==> config.mk <==
export PLATFORM = asap7
export DESIGN_NAME = cpa_accum_ctrl_flat
export DESIGN_NICKNAME = d
export VERILOG_FILES = /design/src/rtl/cpa_accum_ctrl_if.sv /design/src/rtl/cpa_accum_ctrl.sv /design/src/flat_wrapper.sv
export SDC_FILE = /design/constraint.sdc
export NUM_CORES = 1
export LEC_CHECK = 0
export ABC_AREA = 1
export BUFFER_PORTS_ARGS = -buffer_cell BUFx2_ASAP7_75t_R
export CAP_MARGIN = 20
export CORE_MARGIN = 0.5
export CORE_UTILIZATION = 55
export CORNER = TC
export DETAILED_ROUTE_END_ITERATION = 10
export GPL_TIMING_DRIVEN = 0
export MAX_ROUTING_LAYER = M5
export PLACE_DENSITY_LB_ADDON = 0.25
export SYNTH_ARGS = -nofsm -noshare
export SYNTH_HDL_FRONTEND = slang
export SYNTH_SLANG_ARGS = --single-unit
==> constraint.sdc <==
# times in ps, capacitances in fF
create_clock -name clk -period 318 [get_ports clk]
set_input_delay 15.9 -clock clk [delete_from_list [all_inputs] [get_ports clk]]
set_output_delay 15.9 -clock clk [all_outputs]
set_load 3 [all_outputs]
==> src/rtl/cpa_accum_ctrl_if.sv <==
// rtl/cpa_accum_ctrl_if.sv - operand stream, adder hookup and result stream bundle for cpa_accum_ctrl
//
// Purpose: groups every non-clock/reset signal of the accumulation controller.
//   slave  modport: the controller's view.
//   master modport: the surrounding environment (operand source, adder, result sink).
// Signals:
//   in_valid/in_ready/in_data       operand stream (signed, WIDTH bits)
//   add_a/add_b                     controller -> adder operands
//   add_s/add_cout/add_ovf          adder -> controller sum and flags
//   out_valid/out_ready/out_sum     result stream
//   out_ovf/out_cout                sticky flags accompanying out_sum
interface cpa_accum_ctrl_if #(
  parameter int WIDTH = 13
);
  logic             in_valid;
  logic             in_ready;
  logic [WIDTH-1:0] in_data;
  logic [WIDTH-1:0] add_a;
  logic [WIDTH-1:0] add_b;
  logic [WIDTH-1:0] add_s;
  logic             add_cout;
  logic             add_ovf;
  logic             out_valid;
  logic             out_ready;
  logic [WIDTH-1:0] out_sum;
  logic             out_ovf;
  logic             out_cout;

  modport slave (
    input  in_valid, in_data, add_s, add_cout, add_ovf, out_ready,
    output in_ready, add_a, add_b, out_valid, out_sum, out_ovf, out_cout
  );

  modport master (
    output in_valid, in_data, add_s, add_cout, add_ovf, out_ready,
    input  in_ready, add_a, add_b, out_valid, out_sum, out_ovf, out_cout
  );
endinterface

==> src/rtl/cpa_accum_ctrl.sv <==
// rtl/cpa_accum_ctrl.sv - sequential accumulation controller around an external ripple-carry adder
//
// Purpose: accepts COUNT signed operands, feeds acc/operand to an external
//   combinational adder, folds the adder result back into acc (saturating on
//   signed overflow when SAT=1) and offers the final sum with sticky
//   overflow/carry flags on a valid/ready result port.
// Parameters: WIDTH (must match the adder), COUNT (1..255), SAT (1 saturate, 0 wrap).
// Ports:
//   clk    rising-edge clock
//   reset  synchronous, active-high
//   bus    cpa_accum_ctrl_if.slave (operand stream, adder a/b/s/flags, result stream)
module cpa_accum_ctrl #(
  parameter int WIDTH = 13,
  parameter int COUNT = 4,
  parameter bit SAT   = 1'b1
) (
  input  logic             clk,
  input  logic             reset,
  cpa_accum_ctrl_if.slave  bus
);

  typedef enum logic [1:0] {
    S_LOAD = 2'd0,
    S_ACC  = 2'd1,
    S_OUT  = 2'd2
  } state_t;

  localparam logic [7:0]       LAST_CNT = 8'(COUNT - 1);
  localparam logic [WIDTH-1:0] SAT_MAX  = {1'b0, {(WIDTH-1){1'b1}}};
  localparam logic [WIDTH-1:0] SAT_MIN  = {1'b1, {(WIDTH-1){1'b0}}};

  state_t           state, state_n;
  logic [WIDTH-1:0] acc, acc_n;
  logic [7:0]       cnt, cnt_n;
  logic             ovf_sticky, ovf_n;
  logic             cout_sticky, cout_n;
  logic             in_ready_q, out_valid_q;
  logic             accept;

  // in_ready is a register so it never follows out_ready combinationally.
  assign accept = bus.in_valid && in_ready_q;

  always_ff @(posedge clk) begin
    if (reset) begin
      state       <= S_LOAD;
      acc         <= '0;
      cnt         <= '0;
      ovf_sticky  <= 1'b0;
      cout_sticky <= 1'b0;
      in_ready_q  <= 1'b1;
      out_valid_q <= 1'b0;
    end else begin
      state       <= state_n;
      acc         <= acc_n;
      cnt         <= cnt_n;
      ovf_sticky  <= ovf_n;
      cout_sticky <= cout_n;
      in_ready_q  <= (state_n != S_OUT);
      out_valid_q <= (state_n == S_OUT);
    end
  end

  always_comb begin
    state_n = state;
    acc_n   = acc;
    cnt_n   = cnt;
    ovf_n   = ovf_sticky;
    cout_n  = cout_sticky;

    case (state)
      S_LOAD: begin
        // First operand seeds acc directly; adder output is meaningless here.
        if (accept) begin
          acc_n   = bus.in_data;
          cnt_n   = 8'd1;
          ovf_n   = 1'b0;
          cout_n  = 1'b0;
          state_n = (COUNT == 1) ? S_OUT : S_ACC;
        end
      end

      S_ACC: begin
        if (accept) begin
          cnt_n  = cnt + 8'd1;
          ovf_n  = ovf_sticky | bus.add_ovf;
          cout_n = cout_sticky | bus.add_cout;
          // Overflow only happens when both operands share a sign, so the
          // operand's sign bit tells which rail to clamp to.
          if (SAT && bus.add_ovf) begin
            acc_n = bus.in_data[WIDTH-1] ? SAT_MIN : SAT_MAX;
          end else begin
            acc_n = bus.add_s;
          end
          if (cnt == LAST_CNT) begin
            state_n = S_OUT;
          end
        end
      end

      S_OUT: begin
        // acc is held so the result stays stable and survives until the next load.
        if (out_valid_q && bus.out_ready) begin
          state_n = S_LOAD;
        end
      end

      default: begin
        state_n = S_LOAD;
      end
    endcase
  end

  assign bus.in_ready  = in_ready_q;
  assign bus.add_a     = acc;
  assign bus.add_b     = bus.in_data;
  assign bus.out_valid = out_valid_q;
  assign bus.out_sum   = acc;
  assign bus.out_ovf   = ovf_sticky;
  assign bus.out_cout  = cout_sticky;

endmodule

==> src/flat_wrapper.sv <==
// flat-port wrapper written by rule: the top's interface ports become plain ports
module cpa_accum_ctrl_flat 
#(
  parameter int WIDTH = 13,
  parameter int COUNT = 4,
  parameter bit SAT   = 1'b1
)
  (clk, reset, bus_in_valid, bus_in_data, bus_add_s, bus_add_cout, bus_add_ovf, bus_out_ready, bus_in_ready, bus_add_a, bus_add_b, bus_out_valid, bus_out_sum, bus_out_ovf, bus_out_cout);
  cpa_accum_ctrl_if #(.WIDTH(WIDTH)) bus_i ();
  input  logic clk;
  input  logic reset;
  input wire logic [$bits(bus_i.in_valid)-1:0] bus_in_valid;
  input wire logic [$bits(bus_i.in_data)-1:0] bus_in_data;
  input wire logic [$bits(bus_i.add_s)-1:0] bus_add_s;
  input wire logic [$bits(bus_i.add_cout)-1:0] bus_add_cout;
  input wire logic [$bits(bus_i.add_ovf)-1:0] bus_add_ovf;
  input wire logic [$bits(bus_i.out_ready)-1:0] bus_out_ready;
  output wire logic [$bits(bus_i.in_ready)-1:0] bus_in_ready;
  output wire logic [$bits(bus_i.add_a)-1:0] bus_add_a;
  output wire logic [$bits(bus_i.add_b)-1:0] bus_add_b;
  output wire logic [$bits(bus_i.out_valid)-1:0] bus_out_valid;
  output wire logic [$bits(bus_i.out_sum)-1:0] bus_out_sum;
  output wire logic [$bits(bus_i.out_ovf)-1:0] bus_out_ovf;
  output wire logic [$bits(bus_i.out_cout)-1:0] bus_out_cout;
  assign bus_i.in_valid = bus_in_valid;
  assign bus_i.in_data = bus_in_data;
  assign bus_i.add_s = bus_add_s;
  assign bus_i.add_cout = bus_add_cout;
  assign bus_i.add_ovf = bus_add_ovf;
  assign bus_i.out_ready = bus_out_ready;
  assign bus_in_ready = bus_i.in_ready;
  assign bus_add_a = bus_i.add_a;
  assign bus_add_b = bus_i.add_b;
  assign bus_out_valid = bus_i.out_valid;
  assign bus_out_sum = bus_i.out_sum;
  assign bus_out_ovf = bus_i.out_ovf;
  assign bus_out_cout = bus_i.out_cout;
  cpa_accum_ctrl #(.WIDTH(WIDTH), .COUNT(COUNT), .SAT(SAT)) u_core (.clk(clk), .reset(reset), .bus(bus_i));
endmodule
==> results by group, run 1 <==
CTS
  – Number of buffers added for setup after CTS: 0
  – CTS tree: done
  – Num CTS Buffers: 3
  – Hold Buf Count CTS: 18
  – Clock latency at the later pin of the worst-skew pair: 53 ps
  – Number of sinks handled by clock tree synthesis: 26
  – Gates resized, CTS repair: 0
  – Maximum root-to-sink buffer count: 2
  – H-tree level count: 1
  – Clock tree root buffer cell: BUFx2_ASAP7_75t_R
  – CTS clk-pin slew, worst paths: 49 ps

STA
  – Total negative slack for setup checks: 0 ps
  – Final worst setup slack: 75.01 ps
  – Post-layout minimum cycle time: 243.0 ps
  – Max-slew headroom at the worst pin: approximately four fifths
  – Pins Over Slew Limit: 0
  – Final count of hold timing violations: 0
  – Final hold slack: between 0.3 and 0.4 ps
  – Worst clock skew on the final layout: 6.076 ps
  – Final period util: 76.41%
  – Number of failing setup endpoints in the final timing report: 0
  – RSZ-0062 raised after global routing: false
  – Slew @ Worst Pin: 66.00 ps
  – Maximum clock frequency: around 4100 MHz

GRT
  – Wire length of the first global-routing pass: 797 µm
  – Largest net degree at the start of global routing: 16
  – Global Route Usage Sum: roughly an eighth
  – Grt ovf: 0
  – Vias in the first global route: 2093

Worst hold path
  – Destination of the worst hold path: u_core.bus.add_a[11]
  – Hold Crit Depth: 4
  – Start point of the worst hold path: bus_in_data[11]
  – Worst hold path class: in2reg

Pwr
  – Static leakage power: between 20 and 30 nW
  – Power density over cell area: 6593 nW/µm²
  – VDD IR-drop max: between 2 and 2.5 mV
  – Total power of the final layout: 0.0002254 W

Critical path
  – Worst setup path class: reg2reg
  – Maximum fanout count along the critical path: 10
  – Critical Path Sink Type: flop
  – Critical register-to-register path startpoint: u_core.bus.out_valid
  – Worst path arrival time: 291 ps
  – Register-to-Register Setup Slack: roughly 75 ps
  – Worst reg2reg path endpoint: u_core.bus.add_a[12]
  – Required @ worst endpoint: 366 ps
  – Depth of the worst register-to-register path: 6
  – Worst setup SP type: flop

Floorplan
  – Standard-cell rows: 25
  – Width of the die: roughly 7.8 µm
  – DIE AREA: 61.61 µm²
  – Effective utilization at floorplan: 56.19%
  – Die Y: 7.849 µm
  – Floorplan Core Area: 45.93 µm²
  – Count of boundary I/O pins: 75

Drt
  – Via count of the routed design: a little over 2000
  – Via count normalized by instance count: roughly 5.3
  – Number of nets still failing antenna checks after routing: 0
  – TritonRoute pass-1 iters: 2
  – Total wirelength of the detailed-routed design: between 400 and 500 µm
  – Wire per inst: roughly 1.2 µm
  – DRC violations left: 0
  – Initial detailed-routing violation count: 30

Synthesis
  – Net count of the mapped netlist: 269
  – Share of the yosys chip area belonging to registers: 29.38%
  – Synthesis-stage register bit count: 26
  – Synthesized instance count: around 240
  – Number of different library cells in the post-synthesis netlist: 20
  – Avg Synthesized Cell Area: 0.1089 µm²
  – Synth Warn #: 1
  – Mapped cell area: 25.81 µm²

Finish
  – Number of diodes added for antenna fixing: 0
  – Synthesis-to-layout area growth: 32.48%
  – Layout cell share with drive strength beyond 1: 43.37%
  – Post-route cell area: roughly 34 µm²
  – Number of nets in the final layout: 365

Placed design
  – Post-detailed-placement cell area: 32.59 µm²
  – Hpwl dp: 374.4 µm
  – Number of buffers added on ports: 73
  – Final estimated routing congestion in global placement: roughly 0.56
  – Worst Setup Slack post-DPL: 84.76 ps

Run
  – Max cap viols: 0

Outcome
  – Result of the run: finished, final reports clean
[where the power goes]
group          internal (W)  total (W)  switching [W]
clock network     0.0000112  0.0000422      0.0000310
logic             0.0000360  0.0000796      0.0000436
registers          0.000101   0.000104     0.00000212
[critical path, stage by stage (launching register included)]
cell	delay, ps
DFFHQNx1_ASAP7_75t_R	85
NAND3x1_ASAP7_75t_R	45
BUFx6f_ASAP7_75t_R	32
INVx1_ASAP7_75t_R	20
OA21x2_ASAP7_75t_R	24
AOI21x1_ASAP7_75t_R	11
BUFx2_ASAP7_75t_R	19
[cells in the mapped netlist]
cell type / n / share of area, %
BUFx6f_ASAP7_75t_R: 2 / 1.1
NOR2x1_ASAP7_75t_R: 25 / 8.5
AND2x2_ASAP7_75t_R: 5 / 1.7
AND3x1_ASAP7_75t_R: 3 / 1.0
INVx2_ASAP7_75t_R: 2 / 0.45
BUFx3_ASAP7_75t_R: 2 / 0.68
NOR2x2_ASAP7_75t_R: 2 / 1.1
AO21x1_ASAP7_75t_R: 15 / 5.1
NOR3x1_ASAP7_75t_R: 7 / 4.4
AOI21x1_ASAP7_75t_R: 18 / 8.1
DFFHQNx1_ASAP7_75t_R: 26 / 29
BUFx2_ASAP7_75t_R: 30 / 8.5
INVx1_ASAP7_75t_R: 42 / 7.1
BUFx12f_ASAP7_75t_R: 1 / 1.0
NAND3x1_ASAP7_75t_R: 2 / 1.2
OAI21x1_ASAP7_75t_R: 16 / 7.2
OA21x2_ASAP7_75t_R: 3 / 1.2
INVx4_ASAP7_75t_R: 2 / 0.68
OR3x1_ASAP7_75t_R: 1 / 0.34
NAND2x1_ASAP7_75t_R: 33 / 11
[how the worst max path moves through the flow]
stage | from | end | slack [ps] | cells after the start
floorplan | u_core.bus.out_valid | u_core.bus.add_a[1] | 97 | 7
global route | u_core.bus.out_valid | u_core.bus.add_a[10] | 66 | 5
CTS | u_core.bus.out_valid | u_core.bus.add_a[12] | 77 | 6
detailed placement | u_core.bus.out_valid | u_core.cnt[5] | 85 | 5
finish | u_core.bus.out_valid | u_core.bus.add_a[12] | 75 | 6
global placement | u_core.bus.out_valid | u_core.cnt[5] | 85 | 5
[sequential cells by signal, indices dropped and copies added, names as in the netlist]
| register | cells |
|---|---|
| u_core.state | 1 |
| u_core.bus.add_a | 13 |
| u_core.bus.out_ovf | 1 |
| u_core.bus.out_cout | 1 |
| u_core.bus.out_valid | 1 |
| u_core.cnt | 8 |
| u_core.bus.in_ready | 1 |
[routing by layer]
layer	wire length, µm	share of wire (%)	vias up	track usage [%]
M7	0	0	-	-
M6	0	0	0	-
M5	32	6.8	0	4.636
M4	35	7.5	44	1.892
M3	232	50	101	22.20
M2	167	36	1004	20.34
M1	-	-	884	-
[cell usage in the layout, fill, tap and decap left out]
cell type,n
BUFx2_ASAP7_75t_R,124
INVx1_ASAP7_75t_R,42
NAND2x1_ASAP7_75t_R,33
DFFHQNx1_ASAP7_75t_R,26
NOR2x1_ASAP7_75t_R,25
AOI21x1_ASAP7_75t_R,18
OAI21x1_ASAP7_75t_R,16
AO21x1_ASAP7_75t_R,15
NOR3x1_ASAP7_75t_R,7
AND2x2_ASAP7_75t_R,5
AND3x1_ASAP7_75t_R,3
OA21x2_ASAP7_75t_R,3
INVx2_ASAP7_75t_R,2
INVx4_ASAP7_75t_R,2
NAND3x1_ASAP7_75t_R,2
BUFx6f_ASAP7_75t_R,2
BUFx3_ASAP7_75t_R,2
NOR2x2_ASAP7_75t_R,2
BUFx12f_ASAP7_75t_R,1
OR3x1_ASAP7_75t_R,1
INVx3_ASAP7_75t_R,1
[kinds of logic (layout without fill, tap and decap cells)]
family	count (synthesis)	count (layout)	synth area share (%)
buffers and inverters	81	176	19.55
AND/OR/NAND/NOR	78	78	29.44
AO/OA/AOI/OAI	52	52	21.64
flip-flops	26	26	29.38
[final cells by class]
| class | instances | area (µm²) |
|---|---|---|
| Tap cell | 50 | 1.458 |
| Clock buffer | 3 | 0.2187 |
| Buffer | 35 | 2.916 |
| Fill cell | 269 | 11.74 |
| Sequential cell | 26 | 7.582 |
| Multi-Input combinational cell | 130 | 13.18 |
| Inverter | 46 | 2.129 |
| Clock inverter | 1 | 0.07290 |
| Timing Repair Buffer | 91 | 6.634 |
[through the flow]
step | utilization (%) | std cells
5_1_grt | 74.44 | 382
3_5_place_dp | 70.95 | 360
2_1_floorplan | - | 237
6_report | 74.44 | 382
4_1_cts | 74.44 | 382
3_3_place_gp | 70.95 | 360
(Power assumes the default switching activity.)
==> run 2: changes to the inputs <==
--- a/config.mk
+++ b/config.mk
@@ -9,7 +9,7 @@
 export BUFFER_PORTS_ARGS = -buffer_cell BUFx2_ASAP7_75t_R
 export CAP_MARGIN = 20
 export CORE_MARGIN = 0.5
-export CORE_UTILIZATION = 55
+export CORE_UTILIZATION = 46
 export CORNER = TC
 export DETAILED_ROUTE_END_ITERATION = 10
 export GPL_TIMING_DRIVEN = 0
==> constraint.sdc (replaced) <==
# times in ps, capacitances in fF
create_clock -name clk -period 202 [get_ports clk]
set_input_delay 10.1 -clock clk [delete_from_list [all_inputs] [get_ports clk]]
set_output_delay 10.1 -clock clk [all_outputs]
set_load 3 [all_outputs]
==> run 2 against run 1 <==
Effect of this change:
- the run now ends with negative setup slack unresolved
- die area up 17%
- critical path depth down 1
- total power grew 59%
- maximum frequency up 12%
- combinational power is 71% higher
- first-iteration DRC count decreased by 73%
- cell count up 4.2%
- clock skew is 0.73 ps lower
==> results by group, run 2 (synthesis gave the netlist of run 1 again) <==
Pwr
  – Static leakage power: 32.26 nW (+11%)
  – Total power of the final layout: 0.0003593 W (+59%)
  – VDD IR-drop max: 2.785 mV (+32%)
  – Power density over cell area: 9845 nW/µm² (+49%)

Floorplan
  – Count of boundary I/O pins: 75 (unchanged)
  – DIE AREA: 72.08 µm² (+17%)
  – Die Y: 8.490 µm (+8.2%)
  – Effective utilization at floorplan: 47.85% (-8.3 points)
  – Width of the die: 8.490 µm (+8.2%)
  – Standard-cell rows: 27 (+8.0%)
  – Floorplan Core Area: 53.93 µm² (+17%)

Critical path
  – Worst setup SP type: flop
  – Worst setup path class: reg2reg
  – Critical Path Sink Type: flop
  – Maximum fanout count along the critical path: 10 (unchanged)
  – Worst path arrival time: 251 ps (-39 ps)
  – Required @ worst endpoint: 237 ps (-129 ps)

STA
  – Worst clock skew on the final layout: 5.341 ps (-0.7344 ps)
  – Total negative slack for setup checks: -178.9 ps (-178.9 ps)
  – Final worst setup slack: -14.15 ps (-89.16 ps)
  – Post-layout minimum cycle time: 216.1 ps (-26.84 ps)
  – Slew @ Worst Pin: 65.77 ps (-0.2325 ps)
  – Final period util: 107.0% (+31 points)
  – Maximum clock frequency: 4626 MHz (+12%)
  – Final count of hold timing violations: 0 (unchanged)
  – Pins Over Slew Limit: 0 (unchanged)
  – RSZ-0062 raised after global routing: true
  – Number of failing setup endpoints in the final timing report: 24 (+24)
  – Max-slew headroom at the worst pin: 79.45% (about the same)
  – Final hold slack: 0.8230 ps (+0.4947 ps)

GRT
  – Wire length of the first global-routing pass: 836 µm (+4.9%)
  – Vias in the first global route: 2177 (+4.0%)
  – Largest net degree at the start of global routing: 14 (-2)
  – Grt ovf: 0 (unchanged)
  – Global Route Usage Sum: 11.95% (-1.2 points)

CTS
  – CTS tree: done
  – H-tree level count: 1 (unchanged)
  – Clock latency at the later pin of the worst-skew pair: 51 ps (-2 ps)
  – Maximum root-to-sink buffer count: 2 (unchanged)
  – Clock tree root buffer cell: BUFx2_ASAP7_75t_R
  – Num CTS Buffers: 3 (unchanged)
  – CTS clk-pin slew, worst paths: 45 ps (-4 ps)
  – Number of sinks handled by clock tree synthesis: 26 (unchanged)

Finish
  – Synthesis-to-layout area growth: 41.41%
  – Area of the multi-input gates: 13.85 µm² (+5.1%)
  – Flip-flop count of the largest register, all copies and words added: 13 (unchanged)
  – Number of nets in the final layout: 378 (+3.6%)
  – Core occupancy in the finished layout: 67.67% (-6.8 points)
  – Most frequent standard cell in the layout excluding fill and tap cells: BUFx2_ASAP7_75t_R
  – FF/Latch Area: 7.596 µm² (+0.19%)
  – Number of filler instances in the final layout: 319 (+19%)
  – Most frequent cells in the layout: 125 x BUFx2_ASAP7_75t_R, 40 x INVx1_ASAP7_75t_R, 30 x NAND2x1_ASAP7_75t_R, 25 x DFFHQNx1_ASAP7_75t_R, 23 x NOR2x1_ASAP7_75t_R
  – Post-route cell area: 36.49 µm² (+6.7%)
  – Layout cell share with drive strength beyond 1: 48.26% (+4.9 points)
  – Number of diodes added for antenna fixing: 0 (unchanged)

Drt
  – Number of nets still failing antenna checks after routing: 0 (unchanged)
  – Via count of the routed design: 2104 (+3.5%)
  – Total wirelength of the detailed-routed design: 492 µm (+5.1%)
  – Wire per inst: 1.236 µm (+0.90%)
  – DRC violations left: 0 (unchanged)
  – Initial detailed-routing violation count: 8 (-73%)
  – Via count normalized by instance count: 5.286 (-0.67%)
  – TritonRoute pass-1 iters: 2 (unchanged)

Worst hold path
  – Worst hold path class: in2reg

Outcome
  – Failing checks: negative setup slack
  – Result of the run: finished with violations

Placed design
  – Hpwl dp: 372.9 µm (-0.40%)
  – Final estimated routing congestion in global placement: 0.5342 (-4.5%)
  – Number of buffers added on ports: 73 (unchanged)
  – Post-detailed-placement cell area: 33.18 µm² (+1.8%)

Run
  – Max cap viols: 0 (unchanged)
## run 2: cell types whose count changed in the layout (fill, tap and decap cells not counted), moves of 3 or more
cell	change
NAND2x1_ASAP7_75t_R	-3
BUFx6f_ASAP7_75t_R	+3
NAND2x2_ASAP7_75t_R	+3
BUFx3_ASAP7_75t_R	+7
## run 2: worst paths after layout
check,to,from,cells after the start,slack [ps]
max,u_core.bus.add_a[7],u_core.bus.out_valid,5,-14
min,u_core.bus.add_a[12],reset,4,0.8
max reg2reg,u_core.bus.add_a[7],u_core.bus.out_valid,5,-14
min reg2reg,u_core.cnt[1],u_core.cnt[1],2,66
## run 2: critical path, cell delays in order (launching register included)
cell and delay (ps):
DFFHQNx2_ASAP7_75t_R 85, NAND3x2_ASAP7_75t_R 34, BUFx6f_ASAP7_75t_R 29, BUFx12f_ASAP7_75t_R 23, NAND2x1_ASAP7_75t_R 12, AOI21x1_ASAP7_75t_R 12
## run 2: cell type report
class | count | share of cell area, %
flip-flops and latches | 26 | 20.82
plain buffers | 35 | 8.470
inverters | 46 | 6.033
repair buffers | 104 | 21.81
well taps | 54 | 4.315
multi-input cells | 130 | 37.95
clock buffers | 3 | 0.5993
## run 2: metal layers
layer / track usage, % / vias up / wire length, µm
M7: - / - / 0
M6: - / 0 / 0
M5: 3.933 / 0 / 28
M4: 1.674 / 46 / 28
M3: 19.92 / 103 / 247
M2: 18.89 / 1047 / 188
M1: - / 908 / -
## run 2: timing repair
action | in CTS | in global routing
setup endpoints to repair | 26 | 26
hold buffers | 20 | 0
hold endpoints to repair | 16 | 0
resized for setup | 7 | 3
setup buffers | 11 | 0
pin swaps | 1 | 1
## run 2: power by group
part | leakage (nW) | switching [W] | internal, W
logic | 26.2 | 0.0000727 | 0.0000637
clock network | 0.205 | 0.0000447 | 0.0000156
registers | 5.84 | 0.00000277 | 0.000160
## run 2: through the flow
| stage | worst slack, ps | cells |
|---|---|---|
| 3_3_place_gp | -31.24 | 364 |
| 4_1_cts | -10.95 | 398 |
| 2_1_floorplan | -19.12 | 237 |
| 5_1_grt | -18.24 | 398 |
| 6_report | -14.15 | 398 |
| 3_5_place_dp | -34.05 | 364 |
==> run 3: changes to the inputs <==
--- a/config.mk
+++ b/config.mk
@@ -5,11 +5,10 @@
 export SDC_FILE = /design/constraint.sdc
 export NUM_CORES = 1
 export LEC_CHECK = 0
-export ABC_AREA = 1
 export BUFFER_PORTS_ARGS = -buffer_cell BUFx2_ASAP7_75t_R
 export CAP_MARGIN = 20
 export CORE_MARGIN = 0.5
-export CORE_UTILIZATION = 46
+export CORE_UTILIZATION = 44
 export CORNER = TC
 export DETAILED_ROUTE_END_ITERATION = 10
 export GPL_TIMING_DRIVEN = 0
==> run 3 against run 2 <==
Effect of this change:
- the run still ends with negative setup slack unresolved
- critical path type unchanged
- flip-flop and latch count stayed put
- sequential share of layout area up 2.7 points
- largest power group unchanged
- worst setup slack improved by 0.99 ps
- area after synthesis decreased by 18%
- combinational power is 7% lower
- global-route usage decreased by 0.14 points
==> results by group, run 3 <==
STA
  – Max-slew headroom at the worst pin: 85.54% (+6.1 points)
  – Post-layout minimum cycle time: 215.2 ps (-0.9902 ps)
  – Total negative slack for setup checks: -123.1 ps (+55.79 ps)
  – Number of failing setup endpoints in the final timing report: 16 (-33%)
  – RSZ-0062 raised after global routing: true
  – Maximum clock frequency: 4648 MHz (+0.46%)
  – Worst clock skew on the final layout: 4.794 ps (-0.5468 ps)
  – Final worst setup slack: -13.16 ps (+0.9902 ps)
  – Slew @ Worst Pin: 46.26 ps (-19.51 ps)
  – Final count of hold timing violations: 0 (unchanged)
  – Final period util: 106.5% (-0.49 points)
  – Pins Over Slew Limit: 0 (unchanged)

Finish
  – Number of diodes added for antenna fixing: 0 (unchanged)
  – Number of filler instances in the final layout: 243 (-24%)
  – Most frequent cells in the layout: 135 x BUFx2_ASAP7_75t_R, 24 x DFFHQNx1_ASAP7_75t_R, 20 x OR3x1_ASAP7_75t_R, 19 x INVx1_ASAP7_75t_R
  – Number of nets in the final layout: 333 (-12%)
  – Most frequent standard cell in the layout excluding fill and tap cells: BUFx2_ASAP7_75t_R
  – Core occupancy in the finished layout: 69.95% (+2.3 points)
  – Post-route cell area: 32.38 µm² (-11%)
  – Layout cell share with drive strength beyond 1: 71.33% (+23 points)
  – Flip-flop count of the largest register, all copies and words added: 13 (unchanged)
  – Synthesis-to-layout area growth: 53.06%

Critical path
  – Worst-path cell with the longest stage delay: DFFHQNx2_ASAP7_75t_R
  – Critical Path Sink Type: flop
  – Worst setup SP type: flop
  – Origin of the worst setup path: u_core.bus.out_valid
  – Maximum fanout count along the critical path: 6 (-4)
  – Worst setup path class: reg2reg
  – Worst path arrival time: 269 ps (+18 ps)
  – Critical register-to-register path startpoint: u_core.bus.out_valid
  – Delay of the slowest cell on the worst path: 78 ps (-7 ps)
  – Cells traversed along the worst timing path: BUFx3 > AND3x4 > BUFx6f > OA21x2 > OA211x2
  – Required @ worst endpoint: 256 ps (+19 ps)

Floorplan
  – Effective utilization at floorplan: 45.70% (-2.1 points)
  – Standard-cell rows: 25 (-7.4%)
  – DIE AREA: 62.95 µm² (-13%)
  – Count of boundary I/O pins: 75 (unchanged)
  – Die Y: 7.934 µm (-6.5%)
  – Width of the die: 7.934 µm (-6.5%)
  – Floorplan Core Area: 46.29 µm² (-14%)

Synthesis
  – Fraction of the mapped netlist area in adder cells: 0% (unchanged)
  – Area contributors post-synth: DFFHQNx1_ASAP7_75t_R 36%, BUFx2_ASAP7_75t_R 10%, OR3x1_ASAP7_75t_R 8.3%
  – Synthesis-stage register bit count: 26 (unchanged)
  – Net count of the mapped netlist: 210 (-22%)
  – Yosys top cell area share: 35.84% (+6.5 points)
  – Avg Synthesized Cell Area: 0.1189 µm² (+9.2%)
  – Most used flip-flop cell after synthesis: DFFHQNx1_ASAP7_75t_R
  – Simple-gate area share of the yosys netlist: 25.98% (-3.5 points)
  – Synth Warn #: 1 (unchanged)
  – Post-synthesis compound-gate area fraction: 20.40% (-1.2 points)
  – Ranking of synthesized cells by instance count: 29 x BUFx2_ASAP7_75t_R, 26 x DFFHQNx1_ASAP7_75t_R, 21 x INVx1_ASAP7_75t_R
  – FFs w/ async S/R, synth: 0% (unchanged)
  – Parity-gate share of the synthesized area counting xor and xnor cells: 0.7581% (+0.76 points)
  – Mapped cell area: 21.16 µm² (-18%)
  – Synthesized instance count: 178 (-25%)
  – Cell type with the largest total area after synthesis: DFFHQNx1_ASAP7_75t_R
  – Number of different library cells in the post-synthesis netlist: 30 (+50%)
  – Dominant cell by count in the synthesized netlist: BUFx2_ASAP7_75t_R
  – Share of the yosys chip area belonging to registers: 35.84% (+6.5 points)
  – Largest family of logic cells by synthesized area: simple AND/OR/NAND/NOR gates

CTS
  – Clock latency at the later pin of the worst-skew pair: 51 ps (about the same)
  – CTS tree: done
  – Num CTS Buffers: 3 (unchanged)
  – H-tree level count: 1 (unchanged)
  – CTS clk-pin slew, worst paths: 46 ps (+2 ps)
  – Clock tree root buffer cell: BUFx2_ASAP7_75t_R
  – Maximum root-to-sink buffer count: 2 (unchanged)
  – Number of sinks handled by clock tree synthesis: 26 (unchanged)

Drt
  – Wire per inst: 1.331 µm (+7.7%)
  – TritonRoute pass-1 iters: 2 (unchanged)
  – WL M4: 50 µm (+79%)
  – Via count normalized by instance count: 5.466 (+3.4%)
  – WL M3: 215 µm (-13%)
  – Via count of the routed design: 1913 (-9.1%)
  – Total wirelength of the detailed-routed design: 466 µm (-5.3%)
  – Initial detailed-routing violation count: 11 (+3)
  – Number of nets still failing antenna checks after routing: 0 (unchanged)
  – DRC violations left: 0 (unchanged)
  – Wire length on M2: 183 µm (-2.7%)

Placed design
  – Number of buffers added on ports: 74 (+1.4%)
  – Post-detailed-placement cell area: 28.20 µm² (-15%)
  – Hpwl dp: 327.2 µm (-12%)
  – Final estimated routing congestion in global placement: 0.5387 (+0.84%)

Pwr
  – Total power of the final layout: 0.0003551 W (-1.2%)
  – VDD IR-drop max: 2.834 mV (+1.7%)
  – Power density over cell area: 10970 nW/µm² (+11%)
  – Static leakage power: 31.10 nW (-3.6%)

GRT
  – Wire length of the first global-routing pass: 725 µm (-13%)
  – Vias in the first global route: 1780 (-18%)
  – Global Route Usage Sum: 11.81% (-0.14 points)
  – Grt ovf: 0 (unchanged)
  – Largest net degree at the start of global routing: 16 (+2)

Run
  – Max cap viols: 0 (unchanged)

Outcome
  – Failing checks: negative setup slack
  – Result of the run: finished with violations

Worst hold path
  – Worst hold path class: in2reg
  – Start point of the worst hold path: bus_add_cout
[run 3: cell count changes in the layout (fill, tap and decap cells not counted), moves of 4 or more]
cell	change
AO21x1_ASAP7_75t_R	-11
OR3x1_ASAP7_75t_R	+19
OAI21x1_ASAP7_75t_R	-12
NOR2x2_ASAP7_75t_R	-4
AOI21x1_ASAP7_75t_R	-16
INVx1_ASAP7_75t_R	-21
NOR2x1_ASAP7_75t_R	-22
AND2x2_ASAP7_75t_R	+13
OA21x2_ASAP7_75t_R	+13
BUFx2_ASAP7_75t_R	+10
OA211x2_ASAP7_75t_R	+14
NOR3x1_ASAP7_75t_R	-5
NAND2x1_ASAP7_75t_R	-28
[run 3: kinds of logic (layout without fill, tap and decap cells)]
kind of cell / Yosys count / after routing
buffers and inverters: 55 / 177
and+or+nand+nor: 56 / 56
DFF: 26 / 26
xor gates and xnor gates: 1 / 1
AOI/OAI and AO/OA: 40 / 40
[run 3: per-layer routing]
layer  up-vias  global-route usage [%]  share of wire, %
M7           -                       -                 0
M6           0                       -                 0
M2         949                   21.44                39
M4          33                   1.811                11
M3         114                   17.82                46
M1         817                       -                 -
M5           0                   2.991               3.6
[run 3: through the flow]
stage	setup slack (ps)	cells	hold slack (ps)
after floorplan	-16.46	178	2.886
after global placement	-22.74	302	23.61
after detailed placement	-22.89	302	23.69
after CTS	-9.134	336	0.1364
after global routing	-14.93	350	1.960
final	-13.16	350	4.342
[run 3: power breakdown]
group	internal, W	leakage [nW]	switching, W
combinational	0.0000689	24.9	0.0000568
clock	0.0000177	0.281	0.0000481
sequential	0.000161	5.92	0.00000305
[run 3: worst max-delay path, delay by kind of cell, from the launching register on]
kind / cells / cell delay [ps]
buffers and inverters: 2 / 48
flip-flops: 1 / 78
AND/OR/NAND/NOR: 1 / 33
AO/OA/AOI/OAI: 2 / 57
[run 3: area by class of cell]
type,instances,area [µm²],share of cell area (%)
clock buffers,3,0.2187,0.6754
multi-input cells,97,10.15,31.34
plain buffers,33,2.770,8.555
well taps,50,1.458,4.502
flip-flops and latches,26,7.611,23.50
inverters,22,1.035,3.197
clock inverters,1,0.07290,0.2251
repair buffers,118,9.069,28.01
[run 3: what timing repair did]
item | in CTS | in global routing
pin swaps | 8 | 6
gates resized for setup | 4 | 8
hold endpoints to repair | 18 | 12
gates cloned | 1 | 0
hold buffers | 20 | 12
setup buffers | 9 | 2
endpoints found under the setup margin | 22 | 22
[run 3: path summary, 6_finish.rpt]
path	end	slack (ps)	depth (start not counted)
max	u_core.bus.add_a[6]	-13	5
min	u_core.bus.out_cout	4	4
max reg2reg	u_core.bus.add_a[6]	-13	5
min reg2reg	u_core.cnt[7]	68	2
